`src/rtl/sram_host_sequencer_pkg.sv`:
```
// Shared types and width helpers for the SRAM host sequencer.
package sram_host_pkg;

  typedef enum logic [2:0] {
    ST_IDLE,
    ST_SHIFT,
    ST_WSETUP,
    ST_WPULSE,
    ST_RESP,
    ST_RSETUP,
    ST_RPULSE,
    ST_RWAIT
  } state_e;

  typedef enum logic {
    OP_RD = 1'b0,
    OP_WR = 1'b1
  } op_e;

  // Row address width; never narrower than one bit.
  function automatic int calc_aw(input int rows);
    return (rows > 1) ? $clog2(rows) : 1;
  endfunction

  // Burst length field width (holds beats-1); never narrower than one bit.
  function automatic int calc_lw(input int max_burst);
    return (max_burst > 1) ? $clog2(max_burst) : 1;
  endfunction

  // Width of a counter running 0..n-1.
  function automatic int cnt_w(input int n);
    return (n > 1) ? $clog2(n) : 1;
  endfunction

endpackage

```
`src/rtl/sram_host_sequencer_if.sv`:
```
// Request/response handshake between a host and the SRAM sequencer.
interface sram_host_sequencer_if #(
  parameter int AW   = 4,
  parameter int LW   = 2,
  parameter int COLS = 8
);

  logic            req_valid;
  logic            req_ready;
  logic            req_write;
  logic [AW-1:0]   req_addr;
  logic [LW-1:0]   req_len;
  logic [COLS-1:0] req_wdata;
  logic            rsp_valid;
  logic [COLS-1:0] rsp_rdata;
  logic            rsp_error;
  logic            rsp_last;

  modport master (
    output req_valid, req_write, req_addr, req_len, req_wdata,
    input  req_ready, rsp_valid, rsp_rdata, rsp_error, rsp_last
  );

  modport slave (
    input  req_valid, req_write, req_addr, req_len, req_wdata,
    output req_ready, rsp_valid, rsp_rdata, rsp_error, rsp_last
  );

endinterface

```
`src/rtl/sram_bit_serializer.sv`:
```
// MSB-first word serializer: each bit is presented for SHIFT_HOLD cycles,
// done is high during the final cycle of the final bit.
module sram_bit_serializer
  import sram_host_pkg::*;
#(
  parameter int COLS       = 8,
  parameter int SHIFT_HOLD = 2
) (
  input  logic            clk,
  input  logic            arst_n,
  input  logic            load,
  input  logic [COLS-1:0] load_data,
  output logic            serial_out,
  output logic            done
);

  localparam int HW = cnt_w(SHIFT_HOLD);
  localparam int BW = cnt_w(COLS);
  localparam logic [HW-1:0] HOLD_LAST = HW'(SHIFT_HOLD - 1);
  localparam logic [BW-1:0] BIT_LAST  = BW'(COLS - 1);

  logic [COLS-1:0] sreg_q;
  logic [HW-1:0]   hold_q;
  logic [BW-1:0]   bit_q;
  logic            active_q;

  // Shift register with per-bit hold; zeros shift in so the line idles low.
  always_ff @(posedge clk or negedge arst_n) begin
    if (!arst_n) begin
      sreg_q   <= '0;
      hold_q   <= '0;
      bit_q    <= '0;
      active_q <= 1'b0;
    end else if (load) begin
      sreg_q   <= load_data;
      hold_q   <= '0;
      bit_q    <= '0;
      active_q <= 1'b1;
    end else if (active_q) begin
      if (hold_q == HOLD_LAST) begin
        hold_q <= '0;
        sreg_q <= sreg_q << 1;
        if (bit_q == BIT_LAST) begin
          bit_q    <= '0;
          active_q <= 1'b0;
        end else begin
          bit_q <= bit_q + 1'b1;
        end
      end else begin
        hold_q <= hold_q + 1'b1;
      end
    end
  end

  assign serial_out = sreg_q[COLS-1];
  assign done       = active_q && (hold_q == HOLD_LAST) && (bit_q == BIT_LAST);

endmodule

```
`src/rtl/sram_host_sequencer.sv`:
```
// Host-side sequencer for the mixed-signal SRAM: serial word writes with
// row bursts, pulsed reads with timeout, one registered response port.
module sram_host_sequencer
  import sram_host_pkg::*;
#(
  parameter int ROWS       = 16,
  parameter int COLS       = 8,
  parameter int SHIFT_HOLD = 2,
  parameter int RD_TIMEOUT = 16,
  parameter int MAX_BURST  = 4,
  localparam int AW = calc_aw(ROWS),
  localparam int LW = calc_lw(MAX_BURST)
) (
  input  logic                 clk,
  input  logic                 arst_n,
  sram_host_sequencer_if.slave host,
  output logic                 busy,
  output logic                 sram_serial_in,
  output logic                 sram_shift,
  output logic                 sram_w_en,
  output logic                 sram_r_en,
  output logic [AW-1:0]        sram_addr,
  input  logic                 sram_data_valid,
  input  logic [COLS-1:0]      sram_data_out
);

  localparam int TW = cnt_w(RD_TIMEOUT);
  localparam logic [TW-1:0] TO_LAST = TW'(RD_TIMEOUT - 1);

  state_e          state_q, state_d;
  logic [AW-1:0]   addr_q;
  logic [LW-1:0]   beats_q;
  logic [COLS-1:0] wdata_q;
  logic [TW-1:0]   wait_q;

  logic            accept;
  logic            last_beat;
  logic            timeout;
  logic            ser_load;
  logic            ser_done;
  logic            ser_bit;
  logic [COLS-1:0] ser_data;

  logic            req_ready_q, req_ready_d;
  logic            busy_q, busy_d;
  logic            shift_q, shift_d;
  logic            w_en_q, w_en_d;
  logic            r_en_q, r_en_d;
  logic            rsp_valid_q, rsp_valid_d;
  logic            rsp_error_q, rsp_error_d;
  logic            rsp_last_q, rsp_last_d;
  logic [COLS-1:0] rsp_rdata_q, rsp_rdata_d;

  assign accept    = (state_q == ST_IDLE) && host.req_valid;
  assign last_beat = (beats_q == '0);
  assign timeout   = (wait_q == TO_LAST);

  // The serializer is loaded on the same edge that enters SHIFT, so its
  // first bit is on the line in the first SHIFT cycle.
  assign ser_load = (state_d == ST_SHIFT) && (state_q != ST_SHIFT);
  assign ser_data = (state_q == ST_IDLE) ? host.req_wdata : wdata_q;

  sram_bit_serializer #(
    .COLS       (COLS),
    .SHIFT_HOLD (SHIFT_HOLD)
  ) u_ser (
    .clk        (clk),
    .arst_n     (arst_n),
    .load       (ser_load),
    .load_data  (ser_data),
    .serial_out (ser_bit),
    .done       (ser_done)
  );

  // State register.
  always_ff @(posedge clk or negedge arst_n) begin
    if (!arst_n) state_q <= ST_IDLE;
    else         state_q <= state_d;
  end

  // Next-state logic.
  always_comb begin
    state_d = state_q;
    unique case (state_q)
      ST_IDLE: begin
        if (host.req_valid)
          state_d = (op_e'(host.req_write) == OP_WR) ? ST_SHIFT : ST_RSETUP;
      end
      ST_SHIFT:  if (ser_done) state_d = ST_WSETUP;
      ST_WSETUP: state_d = ST_WPULSE;
      ST_WPULSE: state_d = last_beat ? ST_RESP : ST_SHIFT;
      ST_RESP:   state_d = ST_IDLE;
      ST_RSETUP: state_d = ST_RPULSE;
      ST_RPULSE: state_d = ST_RWAIT;
      ST_RWAIT: begin
        if (sram_data_valid) state_d = last_beat ? ST_IDLE : ST_RSETUP;
        else if (timeout)    state_d = ST_IDLE;
      end
      default:   state_d = ST_IDLE;
    endcase
  end

  // Request latch, burst address/beat tracking and read wait counter.
  always_ff @(posedge clk or negedge arst_n) begin
    if (!arst_n) begin
      addr_q  <= '0;
      beats_q <= '0;
      wdata_q <= '0;
      wait_q  <= '0;
    end else begin
      if (accept) begin
        addr_q  <= host.req_addr;
        beats_q <= host.req_len;
        wdata_q <= host.req_wdata;
      end else if (!last_beat &&
                   ((state_q == ST_WPULSE) ||
                    ((state_q == ST_RWAIT) && sram_data_valid))) begin
        addr_q  <= addr_q + 1'b1;
        beats_q <= beats_q - 1'b1;
      end
      if (state_q == ST_RWAIT) wait_q <= wait_q + 1'b1;
      else                     wait_q <= '0;
    end
  end

  // Output decode from the upcoming state, so the registered outputs line
  // up with the state they describe.
  always_comb begin
    req_ready_d = (state_d == ST_IDLE);
    busy_d      = (state_d != ST_IDLE);
    shift_d     = (state_d == ST_SHIFT);
    w_en_d      = (state_d == ST_WPULSE);
    r_en_d      = (state_d == ST_RPULSE);
    rsp_valid_d = 1'b0;
    rsp_error_d = 1'b0;
    rsp_last_d  = 1'b0;
    rsp_rdata_d = '0;
    if (state_d == ST_RESP) begin
      rsp_valid_d = 1'b1;
      rsp_last_d  = 1'b1;
    end
    if (state_q == ST_RWAIT) begin
      if (sram_data_valid) begin
        rsp_valid_d = 1'b1;
        rsp_rdata_d = sram_data_out;
        rsp_last_d  = last_beat;
      end else if (timeout) begin
        rsp_valid_d = 1'b1;
        rsp_error_d = 1'b1;
        rsp_last_d  = 1'b1;
      end
    end
  end

  // Output registers.
  always_ff @(posedge clk or negedge arst_n) begin
    if (!arst_n) begin
      req_ready_q <= 1'b1;
      busy_q      <= 1'b0;
      shift_q     <= 1'b0;
      w_en_q      <= 1'b0;
      r_en_q      <= 1'b0;
      rsp_valid_q <= 1'b0;
      rsp_error_q <= 1'b0;
      rsp_last_q  <= 1'b0;
      rsp_rdata_q <= '0;
    end else begin
      req_ready_q <= req_ready_d;
      busy_q      <= busy_d;
      shift_q     <= shift_d;
      w_en_q      <= w_en_d;
      r_en_q      <= r_en_d;
      rsp_valid_q <= rsp_valid_d;
      rsp_error_q <= rsp_error_d;
      rsp_last_q  <= rsp_last_d;
      rsp_rdata_q <= rsp_rdata_d;
    end
  end

  assign host.req_ready = req_ready_q;
  assign host.rsp_valid = rsp_valid_q;
  assign host.rsp_rdata = rsp_rdata_q;
  assign host.rsp_error = rsp_error_q;
  assign host.rsp_last  = rsp_last_q;
  assign busy           = busy_q;
  assign sram_shift     = shift_q;
  assign sram_w_en      = w_en_q;
  assign sram_r_en      = r_en_q;
  assign sram_addr      = addr_q;
  assign sram_serial_in = ser_bit;

endmodule
```
`src/flat_wrapper.sv`:
```
// flat-port wrapper written by rule: the top's interface ports become plain ports
module sram_host_sequencer_flat import sram_host_pkg::*;
#(
  parameter int ROWS       = 16,
  parameter int COLS       = 8,
  parameter int SHIFT_HOLD = 2,
  parameter int RD_TIMEOUT = 16,
  parameter int MAX_BURST  = 4,
  localparam int AW = calc_aw(ROWS),
  localparam int LW = calc_lw(MAX_BURST)
)
  (clk, arst_n, busy, sram_serial_in, sram_shift, sram_w_en, sram_r_en, sram_addr, sram_data_valid, sram_data_out, host_req_valid, host_req_write, host_req_addr, host_req_len, host_req_wdata, host_req_ready, host_rsp_valid, host_rsp_rdata, host_rsp_error, host_rsp_last);
  sram_host_sequencer_if #(.COLS(COLS)) host_i ();
  input  logic clk;
  input  logic arst_n;
  output logic busy;
  output logic sram_serial_in;
  output logic sram_shift;
  output logic sram_w_en;
  output logic sram_r_en;
  output logic [AW-1:0] sram_addr;
  input  logic sram_data_valid;
  input  logic [COLS-1:0] sram_data_out;
  input wire logic [$bits(host_i.req_valid)-1:0] host_req_valid;
  input wire logic [$bits(host_i.req_write)-1:0] host_req_write;
  input wire logic [$bits(host_i.req_addr)-1:0] host_req_addr;
  input wire logic [$bits(host_i.req_len)-1:0] host_req_len;
  input wire logic [$bits(host_i.req_wdata)-1:0] host_req_wdata;
  output wire logic [$bits(host_i.req_ready)-1:0] host_req_ready;
  output wire logic [$bits(host_i.rsp_valid)-1:0] host_rsp_valid;
  output wire logic [$bits(host_i.rsp_rdata)-1:0] host_rsp_rdata;
  output wire logic [$bits(host_i.rsp_error)-1:0] host_rsp_error;
  output wire logic [$bits(host_i.rsp_last)-1:0] host_rsp_last;
  assign host_i.req_valid = host_req_valid;
  assign host_i.req_write = host_req_write;
  assign host_i.req_addr = host_req_addr;
  assign host_i.req_len = host_req_len;
  assign host_i.req_wdata = host_req_wdata;
  assign host_req_ready = host_i.req_ready;
  assign host_rsp_valid = host_i.rsp_valid;
  assign host_rsp_rdata = host_i.rsp_rdata;
  assign host_rsp_error = host_i.rsp_error;
  assign host_rsp_last = host_i.rsp_last;
  sram_host_sequencer #(.ROWS(ROWS), .COLS(COLS), .SHIFT_HOLD(SHIFT_HOLD), .RD_TIMEOUT(RD_TIMEOUT), .MAX_BURST(MAX_BURST)) u_core (.clk(clk), .arst_n(arst_n), .host(host_i), .busy(busy), .sram_serial_in(sram_serial_in), .sram_shift(sram_shift), .sram_w_en(sram_w_en), .sram_r_en(sram_r_en), .sram_addr(sram_addr), .sram_data_valid(sram_data_valid), .sram_data_out(sram_data_out));
endmodule
```
`config.mk`:
```
export PLATFORM = ihp-sg13g2
export DESIGN_NAME = sram_host_sequencer_flat
export DESIGN_NICKNAME = d
export VERILOG_FILES = /design/src/rtl/sram_host_sequencer_pkg.sv /design/src/rtl/sram_host_sequencer_if.sv /design/src/rtl/sram_bit_serializer.sv /design/src/rtl/sram_host_sequencer.sv /design/src/flat_wrapper.sv
export SDC_FILE = /design/constraint.sdc
export NUM_CORES = 1
export LEC_CHECK = 0
export BUFFER_PORTS_ARGS = -buffer_cell sg13g2_buf_2
export CAP_MARGIN = 20
export CORE_AREA = 20 20 141 144
export DETAILED_ROUTE_END_ITERATION = 6
export DIE_AREA = 0 0 161 164
export GPL_TIMING_DRIVEN = 0
export SLEW_MARGIN = 20
export SYNTH_ARGS = -nofsm -noshare
export SYNTH_HDL_FRONTEND = slang
export SYNTH_SLANG_ARGS = --single-unit
```
`constraint.sdc`:
```
create_clock -name clk -period 1.42 [get_ports clk]
set_clock_uncertainty 0.15 [all_clocks]
set_input_delay 0.142 -clock clk [delete_from_list [all_inputs] [get_ports clk]]
set_output_delay 0.142 -clock clk [all_outputs]
set_load 0.05 [all_outputs]
```
==> qor.csv, run 1 <==
metric;value;unit
VDD IR max;7.536;mV
most frequent cell after synthesis;dfrbpq_1;
clock network power share;0.101;
Seq/Total Area, Yosys;0.5730;
setup_tns;0;ns
pwr dens;994.3;nW/µm²
Gate Count Post-Synth;202;
max_cap viols;0;
# IOs;48;
clock transition at the registers of the reported paths;0.05;ns
GR Layer Usage Metal2;0.1181;
CTS tree;built;
H-Tree Level Count;3;
Antenna Cells;0;
via count;1867;
TritonCTS buffer count;9;
Hold Vio Cnt, Final;0;
status;completed;
Metal4 GRT Util;0;
Clock Tree Buf Depth;2;
Worst EP required;1.39;ns
number of port buffers;47;
top post-synthesis cells by count;dfrbpq_1 (50), mux2_1 (29), nand2_1 (14), o21ai_1 (13);
Placed Cells;266;
final worst path period share;0.9660;
Comb power frac;0.388;
leading area contributor after synthesis;dfrbpq_1;
switch share;0.2732;
DR iter-0 viols;91;
Yosys reg bits;50;
Placed Instance Area;4824;µm²
Yosys warnings;1;
nets;349;
Slew @ Worst Pin;0.2857;ns
internal power;4014;µW
Fmax achieved;729.0;MHz
share of cells above drive strength 1;0.2577;
Critical Path End Type;flop;
Mapped Area;4275;µm²
Net Count, Synth;229;
Leak Pwr;0.6023;µW
Power Total;5524;µW
GRT Resource Usage Total;0.04421;
max-fanout violation count;0;
largest net degree at the start of global routing;9;
antenna violations before repair;0;
synth unique cells;31;
Row Count;32;
GRT overflow;0;
GR peak layer;Metal2;
Placer Congestion;0.5019;
signal arrival time at the worst endpoint;1.34;ns
die footprint;26400;µm²
fin. max-slew vios;0;
GRT Metal3 Usage;0.06573;
area delta synth->final;29.97;%
Worst slew margin;0.8861;
syn avg cell area;21.16;µm²
utilization after layout;0.3812;
crit path kind;reg2reg;
wirelength, routed;8271;µm
post-route ant nets;0;
top-area cell type share of the netlist area;0.5730;
first-pass GRT wire length;12750;µm
Final min period;1.372;ns
Switching Power;1509;µW
drt wl/cell;25.37;µm
register-to-register setup slack;0.05;ns
Final Cell Area;5556;µm²
vias in the first global route;1963;
CP max FO;8;
Worst Hold Class;in2reg;
DR DRC count;0;
insertion delay to the later sink of the worst-skew pair;0.24;ns
Primary FF master, synth;dfrbpq_1;
vias per inst;5.727;
Tapcell Cnt;0;
Final Non-Filler Cells;326;
Pre-antenna DRT Iters;4;
Area contributors post-synth;dfrbpq_1 (57%), mux2_1 (12%), o21ai_1 (2.8%);
clk sinks;50;
clk root buf;buf_4;
die height;164;µm
Seq pwr share;0.511;
critical path launch point type;flop;
Core Footprint;14570;µm²
chip width;161;µm
Setup-failing EPs final;0;
starting density of the core;0.2933;
hpwl dp;5828;µm
[flip-flops by register name, indices dropped and copies added (netlist names)]
| register | cells |
|---|---|
| u_core.sram_w_en | 1 |
| u_core.u_ser.sreg_q | 8 |
| u_core.u_ser.active_q | 1 |
| u_core.busy | 1 |
| u_core.wdata_q | 8 |
| u_core.beats_q | 2 |
| u_core.u_ser.bit_q | 3 |
| u_core.host.rsp_rdata | 8 |
| u_core.host.rsp_error | 1 |
| u_core.sram_r_en | 1 |
| u_core.host.req_ready | 1 |
| u_core.state_q | 3 |
| u_core.sram_shift | 1 |
| u_core.wait_q | 4 |
| u_core.sram_addr | 4 |
| u_core.host.rsp_valid | 1 |
| u_core.u_ser.hold_q | 1 |
| u_core.host.rsp_last | 1 |
[cell usage in the layout (no fill, tap or decap)]
master         Yosys  layout
buf_1              3      40
buf_2              0      49
nor4_1             2       2
and3_1             1       1
dlygate4sd3_1      0      23
buf_4              5      13
dfrbpq_1          50      41
or2_2              1       1
a221oi_1           5       5
nand2b_1           3       3
dfrbpq_2           0       9
or3_2              1       1
nand3b_1           1       1
nand2_2            0       1
inv_1              9      15
and2_2             1       1
o21ai_1           13      13
and4_2             2       2
mux2_1            29      29
mux2_2             3       3
nor2_1            11      11
a21oi_1            3       3
nand4_1            3       3
xor2_1             5       5
nand3_1            5       5
buf_8              2       3
xnor2_1            5       5
a21o_1             4       4
nor2b_1            3       3
nor3_1             3       3
nand2_1           14      13
and2_1            11      11
buf_16             1       1
or2_1              2       2
and4_1             1       1
[metrics by stage]
step / setup slack (ns) / hold slack [ns]
2_1_floorplan: 0.1449 / 0.05072
3_3_place_gp: 0.04018 / 0.1428
3_5_place_dp: -0.2787 / 0.1432
4_1_cts: -0.02982 / 0.03112
5_1_grt: -0.006632 / 0.06110
6_report: 0.04834 / 0.08098
[cells by family after synthesis]
kind of cell / count (synthesis) / synth area share
xor+xnor: 10 / 0.03396
compound gates: 25 / 0.06282
buf+inv: 20 / 0.05518
mux: 32 / 0.1371
simple gates: 65 / 0.1379
flops: 50 / 0.5730
[critical path, stage by stage (launching register included)]
cell	delay [ns]
dfrbpq_1	0.22
buf_4	0.11
buf_1	0.16
nand2b_1	0.12
o21ai_1	0.06
a221oi_1	0.23
and4_1	0.20
[routing by layer]
| layer | wire length [µm] | part of all wire |
|---|---|---|
| Metal5 | 0 | 0 |
| Metal4 | 151 | 0.018 |
| Metal3 | 3417 | 0.41 |
| Metal2 | 4701 | 0.57 |
[power by group through the flow]
stage	clock network [µW]	registers [µW]	logic, µW
after global placement	0	2820	1880
after floorplan	0	3010	1310
final	556	2820	2150
after global routing	633	2860	2320
after detailed placement	0	2830	1970
after CTS	576	2810	2260
[layout make-up]
class                      count  area (µm²)
fill                         899        9018
clock inverter                 6       32.66
inverter                       9       48.99
buffer                         9       148.8
sequential                    50        2466
multi-input combinational    132        1593
timing repair buffer         111        1136
clock buffer                   9       130.6
[worst paths after layout]
kind	from	end	depth (start not counted)
hold / removal	host_req_write	u_core.busy	4
setup reg to reg	u_core.state_q[2]	u_core.sram_shift	6
max in group asynchronous	arst_n	u_core.host.rsp_error	4
hold reg to reg	u_core.wdata_q[6]	u_core.wdata_q[6]	1
min in group asynchronous	arst_n	u_core.wait_q[3]	2
setup / recovery	u_core.state_q[2]	u_core.sram_shift	6
[timing repair]
action                                  in CTS  in global routing
hold endpoints to repair                    24                  0
pin swaps                                    1                  4
endpoints found under the setup margin      25                 26
gates resized for setup                     15                 10
setup buffers                               13                 14
hold buffers                                23                  0
No activity file was read; power rests on OpenSTA's default activity.
==> run 2, diff against run 1 <==
Settings changed: CORE_AREA 20 20 141 144 to 20 20 114 117, DIE_AREA 0 0 161 164 to 0 0 134 137, PLACE_DENSITY set to 0.73.
==> qor.csv, run 2 (synthesis gave the netlist of run 1 again) <==
metric;value;unit;change
Placer Congestion;0.5159;;+2.8%
DR iter-0 viols;94;;+3.3%
critical path's largest stage delay;0.22;ns;about the same
post-route ant nets;0;;unchanged
share of cells above drive strength 1;0.2671;;+0.009412
signal arrival time at the worst endpoint;1.37;ns;+0.03 ns
max-fanout violation count;0;;unchanged
wirelength, routed;7881;µm;-4.7%
vias per inst;5.764;;+0.65%
VDD IR max;11.23;mV;+49%
die height;137;µm;-16%
largest net degree at the start of global routing;9;;unchanged
clk sinks;50;;unchanged
Worst Hold Class;in2async;;
vias in the first global route;1934;;-1.5%
Final min period;1.400;ns;+0.02832 ns
hpwl dp;5524;µm;-5.2%
GRT Resource Usage Total;0.06083;;+0.01661
Worst EP required;1.39;ns;about the same
antenna violations before repair;0;;unchanged
Antenna Cells;0;;unchanged
insertion delay to the later sink of the worst-skew pair;0.23;ns;about the same
via count;1856;;-0.59%
Slowest cell on crit path;dfrbpq_2;;
first-pass GRT wire length;12330;µm;-3.3%
Final Cell Area;5588;µm²;+0.59%
Slew @ Worst Pin;0.2801;ns;-0.005599 ns
TritonCTS buffer count;9;;unchanged
number of port buffers;47;;unchanged
critical path launch point type;flop;;
dpl ws;-0.2706;ns;+0.008138 ns
Setup-failing EPs final;0;;unchanged
setup_tns;0;ns;unchanged
Setup WS post-layout;0.02002;ns;-0.02832 ns
H-Tree Level Count;3;;unchanged
Fillers;385;;-57%
Final Non-Filler Cells;322;;-1.2%
Hold Vio Cnt, Final;0;;unchanged
Fmax achieved;714.3;MHz;-2.0%
clock transition at the registers of the reported paths;0.05;ns;about the same
register-to-register setup slack;0.02;ns;-0.03 ns
Core Footprint;8491;µm²;-42%
max_cap viols;0;;unchanged
most common cell after layout, fill and taps aside;buf_2;;
# IOs;48;;unchanged
Pre-antenna DRT Iters;4;;unchanged
CTS tree;built;;
RSZ-0062 raised after global routing;yes;;
pwr dens;1002;nW/µm²;+0.78%
Placed Instance Area;4817;µm²;-0.15%
starting density of the core;0.5034;;+0.2101
drt wl/cell;24.48;µm;-3.5%
area delta synth->final;30.73;%;
CP Cell Sequence;and2_2, buf_8, o21ai_1, a221oi_1, buf_4, buf_16, buf_16, mux2_1;;
chip width;134;µm;-17%
fin. max-slew vios;0;;unchanged
Tapcell Cnt;0;;unchanged
CP most frequent cell;buf_16;;
Placed Cells;265;;-0.38%
Leak Pwr;0.2286;µW;-62%
Power Total;5600;µW;+1.4%
Critical Path End Type;flop;;
most frequent cells in the layout;buf_2 (49), dfrbpq_1 (41), buf_1 (35);;
GRT overflow;0;;unchanged
final worst path period share;0.9859;;+0.01994
DR DRC count;0;;unchanged
Worst slew margin;0.8883;;+0.002233
CP max FO;7;;-1
crit path kind;reg2reg;;
clk root buf;buf_4;;
die footprint;18360;µm²;-30%
Row Count;24;;-25%
nets;345;;-1.1%
status;completed;;
Clock Tree Buf Depth;2;;unchanged
[run 2: changes by cell type in the layout (fill, tap and decap cells not counted), sizes merged]
cell and change:
buf -4
[run 2: final timing paths]
check / from / endpoint / cells after the start
max in group asynchronous: arst_n / u_core.host.rsp_rdata[0] / 4
min in group clk: host_req_write / u_core.host.req_ready / 4
worst max-delay path: u_core.state_q[1] / u_core.u_ser.sreg_q[7] / 8
worst min register to register: u_core.wait_q[0] / u_core.wait_q[0] / 1
worst min-delay path: arst_n / u_core.wdata_q[0] / 2
worst max register to register: u_core.state_q[1] / u_core.u_ser.sreg_q[7] / 8
[run 2: layer usage]
metal / global-route usage / up-vias / wire, µm
Metal3: 0.08935 / 43 / 3232
Metal1: - / 970 / -
Metal5: 0 / - / 0
Metal2: 0.1619 / 843 / 4335
Metal4: 0 / 0 / 313
[run 2: layout make-up]
class	count	area, µm²	area share
repair buffers	106	1143	0.2045
inverters	9	50.80	0.009091
flip-flops and latches	50	2466	0.4412
clock buffers	9	130.6	0.02338
multi-input cells	132	1593	0.2851
plain buffers	10	172.4	0.03084
clock inverters	6	32.66	0.005844
[run 2: worst max-delay path, delay by kind of cell, from the launching register on]
| family | cells | cell delay [ns] |
|---|---|---|
| AND/OR/NAND/NOR | 1 | 0.12 |
| AO/OA/AOI/OAI | 2 | 0.29 |
| buffers and inverters | 4 | 0.37 |
| multiplexers | 1 | 0.14 |
| flip-flops | 1 | 0.22 |
[run 2: repair_timing]
item                       CTS  global route
resized for setup           15            11
hold buffers                23             0
setup endpoints to repair   25            27
pin swaps                    1             6
setup buffers               11            11
hold endpoints to repair    24             0
[run 2: power breakdown]
group,total (µW),internal [µW],switching [µW]
combinational,2220,1210,1010
clock,549,246,303
sequential,2830,2620,205
[run 2: metrics by stage]
stage | hold slack (ns) | util
6_report | 0.08670 | 0.6581
5_1_grt | 0.08377 | 0.6581
4_1_cts | 0.05386 | 0.6528
3_5_place_dp | 0.1437 | 0.5673
3_3_place_gp | 0.1427 | 0.5536
2_1_floorplan | 0.05072 | -
==> run 3, diff against run 2 <==
==> constraint.sdc (replaced) <==
create_clock -name clk -period 1.42 [get_ports clk]
set_clock_uncertainty 0.15 [all_clocks]
set_input_delay 0.355 -clock clk [delete_from_list [all_inputs] [get_ports clk]]
set_output_delay 0.355 -clock clk [all_outputs]
set_load 0.05 [all_outputs]
==> qor.csv, run 3 (synthesis gave the netlist of run 1 again) <==
metric;value;unit;change
fin. max-slew vios;0;;unchanged
wirelength, routed;7686;µm;-2.5%
vias in the first global route;1870;;-3.3%
post-route ant nets;0;;unchanged
TritonCTS buffer count;9;;unchanged
most frequent cells in the layout;buf_2 (49), dfrbpq_1 (41), buf_1 (33);;
signal arrival time at the worst endpoint;1.37;ns;about the same
final worst path period share;0.9885;;+0.002608
max_cap viols;0;;unchanged
cell count of the worst reg-to-reg path;8;;unchanged
Seq pwr share;0.509;;+0.004
Fillers;430;;+12%
Placer Congestion;0.5159;;unchanged
Pre-antenna DRT Iters;4;;unchanged
Setup WS post-layout;0.01632;ns;-0.003703 ns
Core Footprint;8491;µm²;unchanged
RR Endpoint;u_core.u_ser.sreg_q[7];;
Antenna Cells;0;;unchanged
Slew @ Worst Pin;0.2798;ns;-0.0002460 ns
drt wl/cell;25.88;µm;+5.7%
nets;320;;-7.2%
Critical Path End Type;flop;;
die height;137;µm;unchanged
largest net degree at the start of global routing;9;;unchanged
Power Total;5556;µW;-0.78%
most common cell after layout, fill and taps aside;buf_2;;
Final Cell Area;5198;µm²;-7.0%
starting density of the core;0.5034;;unchanged
Worst Hold Class;reg2reg;;
Comb power frac;0.392;;-0.005
crit path kind;reg2reg;;
CP Cell Sequence;buf_16, a21o_1, a21o_1, a221oi_1, buf_4, buf_16, buf_16, mux2_1;;
Tapcell Cnt;0;;unchanged
Fmax achieved;712.4;MHz;-0.26%
clock network power share;0.099;;about the same
Placed Instance Area;4817;µm²;unchanged
clk root buf;buf_4;;
DR DRC count;0;;unchanged
pwr dens;1069;nW/µm²;+6.7%
Row Count;24;;unchanged
register-to-register setup slack;0.02;ns;about the same
max-fanout violation count;0;;unchanged
GRT overflow;0;;unchanged
Min-Delay Path Depth;1;;
Worst slew margin;0.8884;;about the same
status;completed;;
insertion delay to the later sink of the worst-skew pair;0.23;ns;about the same
antenna violations before repair;0;;unchanged
CP max FO;8;;+1
dpl ws;-0.3014;ns;-0.03088 ns
Clock Tree Buf Depth;2;;unchanged
Reg-to-Reg Start;u_core.state_q[1];;
Crit path depth;8;;unchanged
switch share;0.2721;;+0.001042
die footprint;18360;µm²;unchanged
Crit path buffers/inverters;4;;unchanged
HP Start;u_core.wait_q[0];;
Leak Pwr;0.2405;µW;+5.2%
CP most frequent cell;buf_16;;
via count;1746;;-5.9%
clock transition at the registers of the reported paths;0.05;ns;about the same
DR iter-0 viols;105;;+12%
# IOs;48;;unchanged
hpwl dp;5524;µm;unchanged
Switching Power;1512;µW;-0.40%
hold_buf cts;0;;-100%
chip width;134;µm;unchanged
H-Tree Level Count;3;;unchanged
Worst EP required;1.38;ns;about the same
Hold Vio Cnt, Final;0;;unchanged
number of port buffers;47;;unchanged
RSZ-0062 raised after global routing;yes;;
clk sinks;50;;unchanged
area delta synth->final;21.60;%;
share of cells above drive strength 1;0.2896;;+0.02248
critical path launch point type;flop;;
VDD IR max;11.30;mV;+0.56%
Slowest cell on crit path;dfrbpq_2;;
vias per inst;5.879;;+2.0%
GRT Resource Usage Total;0.05967;;-0.001156
Final min period;1.404;ns;+0.003703 ns
Fin Hold WS;0.1127;ns;+0.02602 ns
first-pass GRT wire length;12000;µm;-2.6%
CP top delay family;compound AO/OA/AOI/OAI gates;;
setup_tns;0;ns;unchanged
internal power;4044;µW;-0.92%
hold endpoint;u_core.wait_q[0];;
Setup-failing EPs final;0;;unchanged
CTS tree;built;;
critical path's largest stage delay;0.22;ns;about the same
-- run 3: cell count changes in the layout (fill, tap and decap cells not counted), sizes merged --
cell         before  now
buf             102  100
dlygate4sd3      23    0
-- run 3: area by class of cell --
cell class | instances | area, µm² | area share
plain buffers | 10 | 172.4 | 0.03316
clock inverters | 6 | 32.66 | 0.006283
flip-flops and latches | 50 | 2466 | 0.4743
repair buffers | 81 | 753.0 | 0.1449
inverters | 9 | 50.80 | 0.009773
multi-input cells | 132 | 1593 | 0.3065
clock buffers | 9 | 130.6 | 0.02513
-- run 3: worst reg2reg max path: cells and delay by family (launching register included) --
kind	cells	stage delay, ns
flip-flops	1	0.22
multiplexers	1	0.14
AO/OA/AOI/OAI	3	0.41
buffers and inverters	4	0.38
-- run 3: worst max-delay path by stage --
stage | from | end | slack [ns]
final | u_core.state_q[1] | u_core.u_ser.sreg_q[7] | 0.02
after floorplan | sram_data_valid | u_core.u_ser.sreg_q[3] | 0.12
after global routing | u_core.state_q[1] | u_core.u_ser.sreg_q[7] | -0.02
after detailed placement | sram_data_valid | u_core.u_ser.sreg_q[3] | -0.30
after CTS | u_core.state_q[0] | u_core.u_ser.sreg_q[3] | -0.01
after global placement | sram_data_valid | u_core.u_ser.sreg_q[5] | -0.08
-- run 3: power by group through the flow --
stage,Clock [µW],Sequential (µW),Combinational [µW]
4_1_cts,568,2810,2200
3_5_place_dp,0,2830,1950
2_1_floorplan,0,3010,1310
5_1_grt,622,2860,2350
3_3_place_gp,0,2810,1860
6_report,549,2830,2180
-- run 3: timing repair --
| action | 4_1_cts | 5_1_grt |
|---|---|---|
| resized for setup | 15 | 11 |
| pin swaps | 1 | 6 |
| setup buffers | 11 | 9 |
| setup endpoints to repair | 25 | 27 |
-- run 3: through the flow --
stage               utilization  instances
global route             0.6122        297
global placement         0.5536        249
floorplan                     -        202
finish                   0.6122        297
CTS                      0.6085        291
detailed placement       0.5673        265
-- run 3: layer usage --
layer,vias to the layer above,wire length [µm],GRT usage
Metal2,766,4192,0.1582
Metal1,922,-,-
Metal3,56,3165,0.08818
Metal4,2,305,0
Metal5,-,24,0
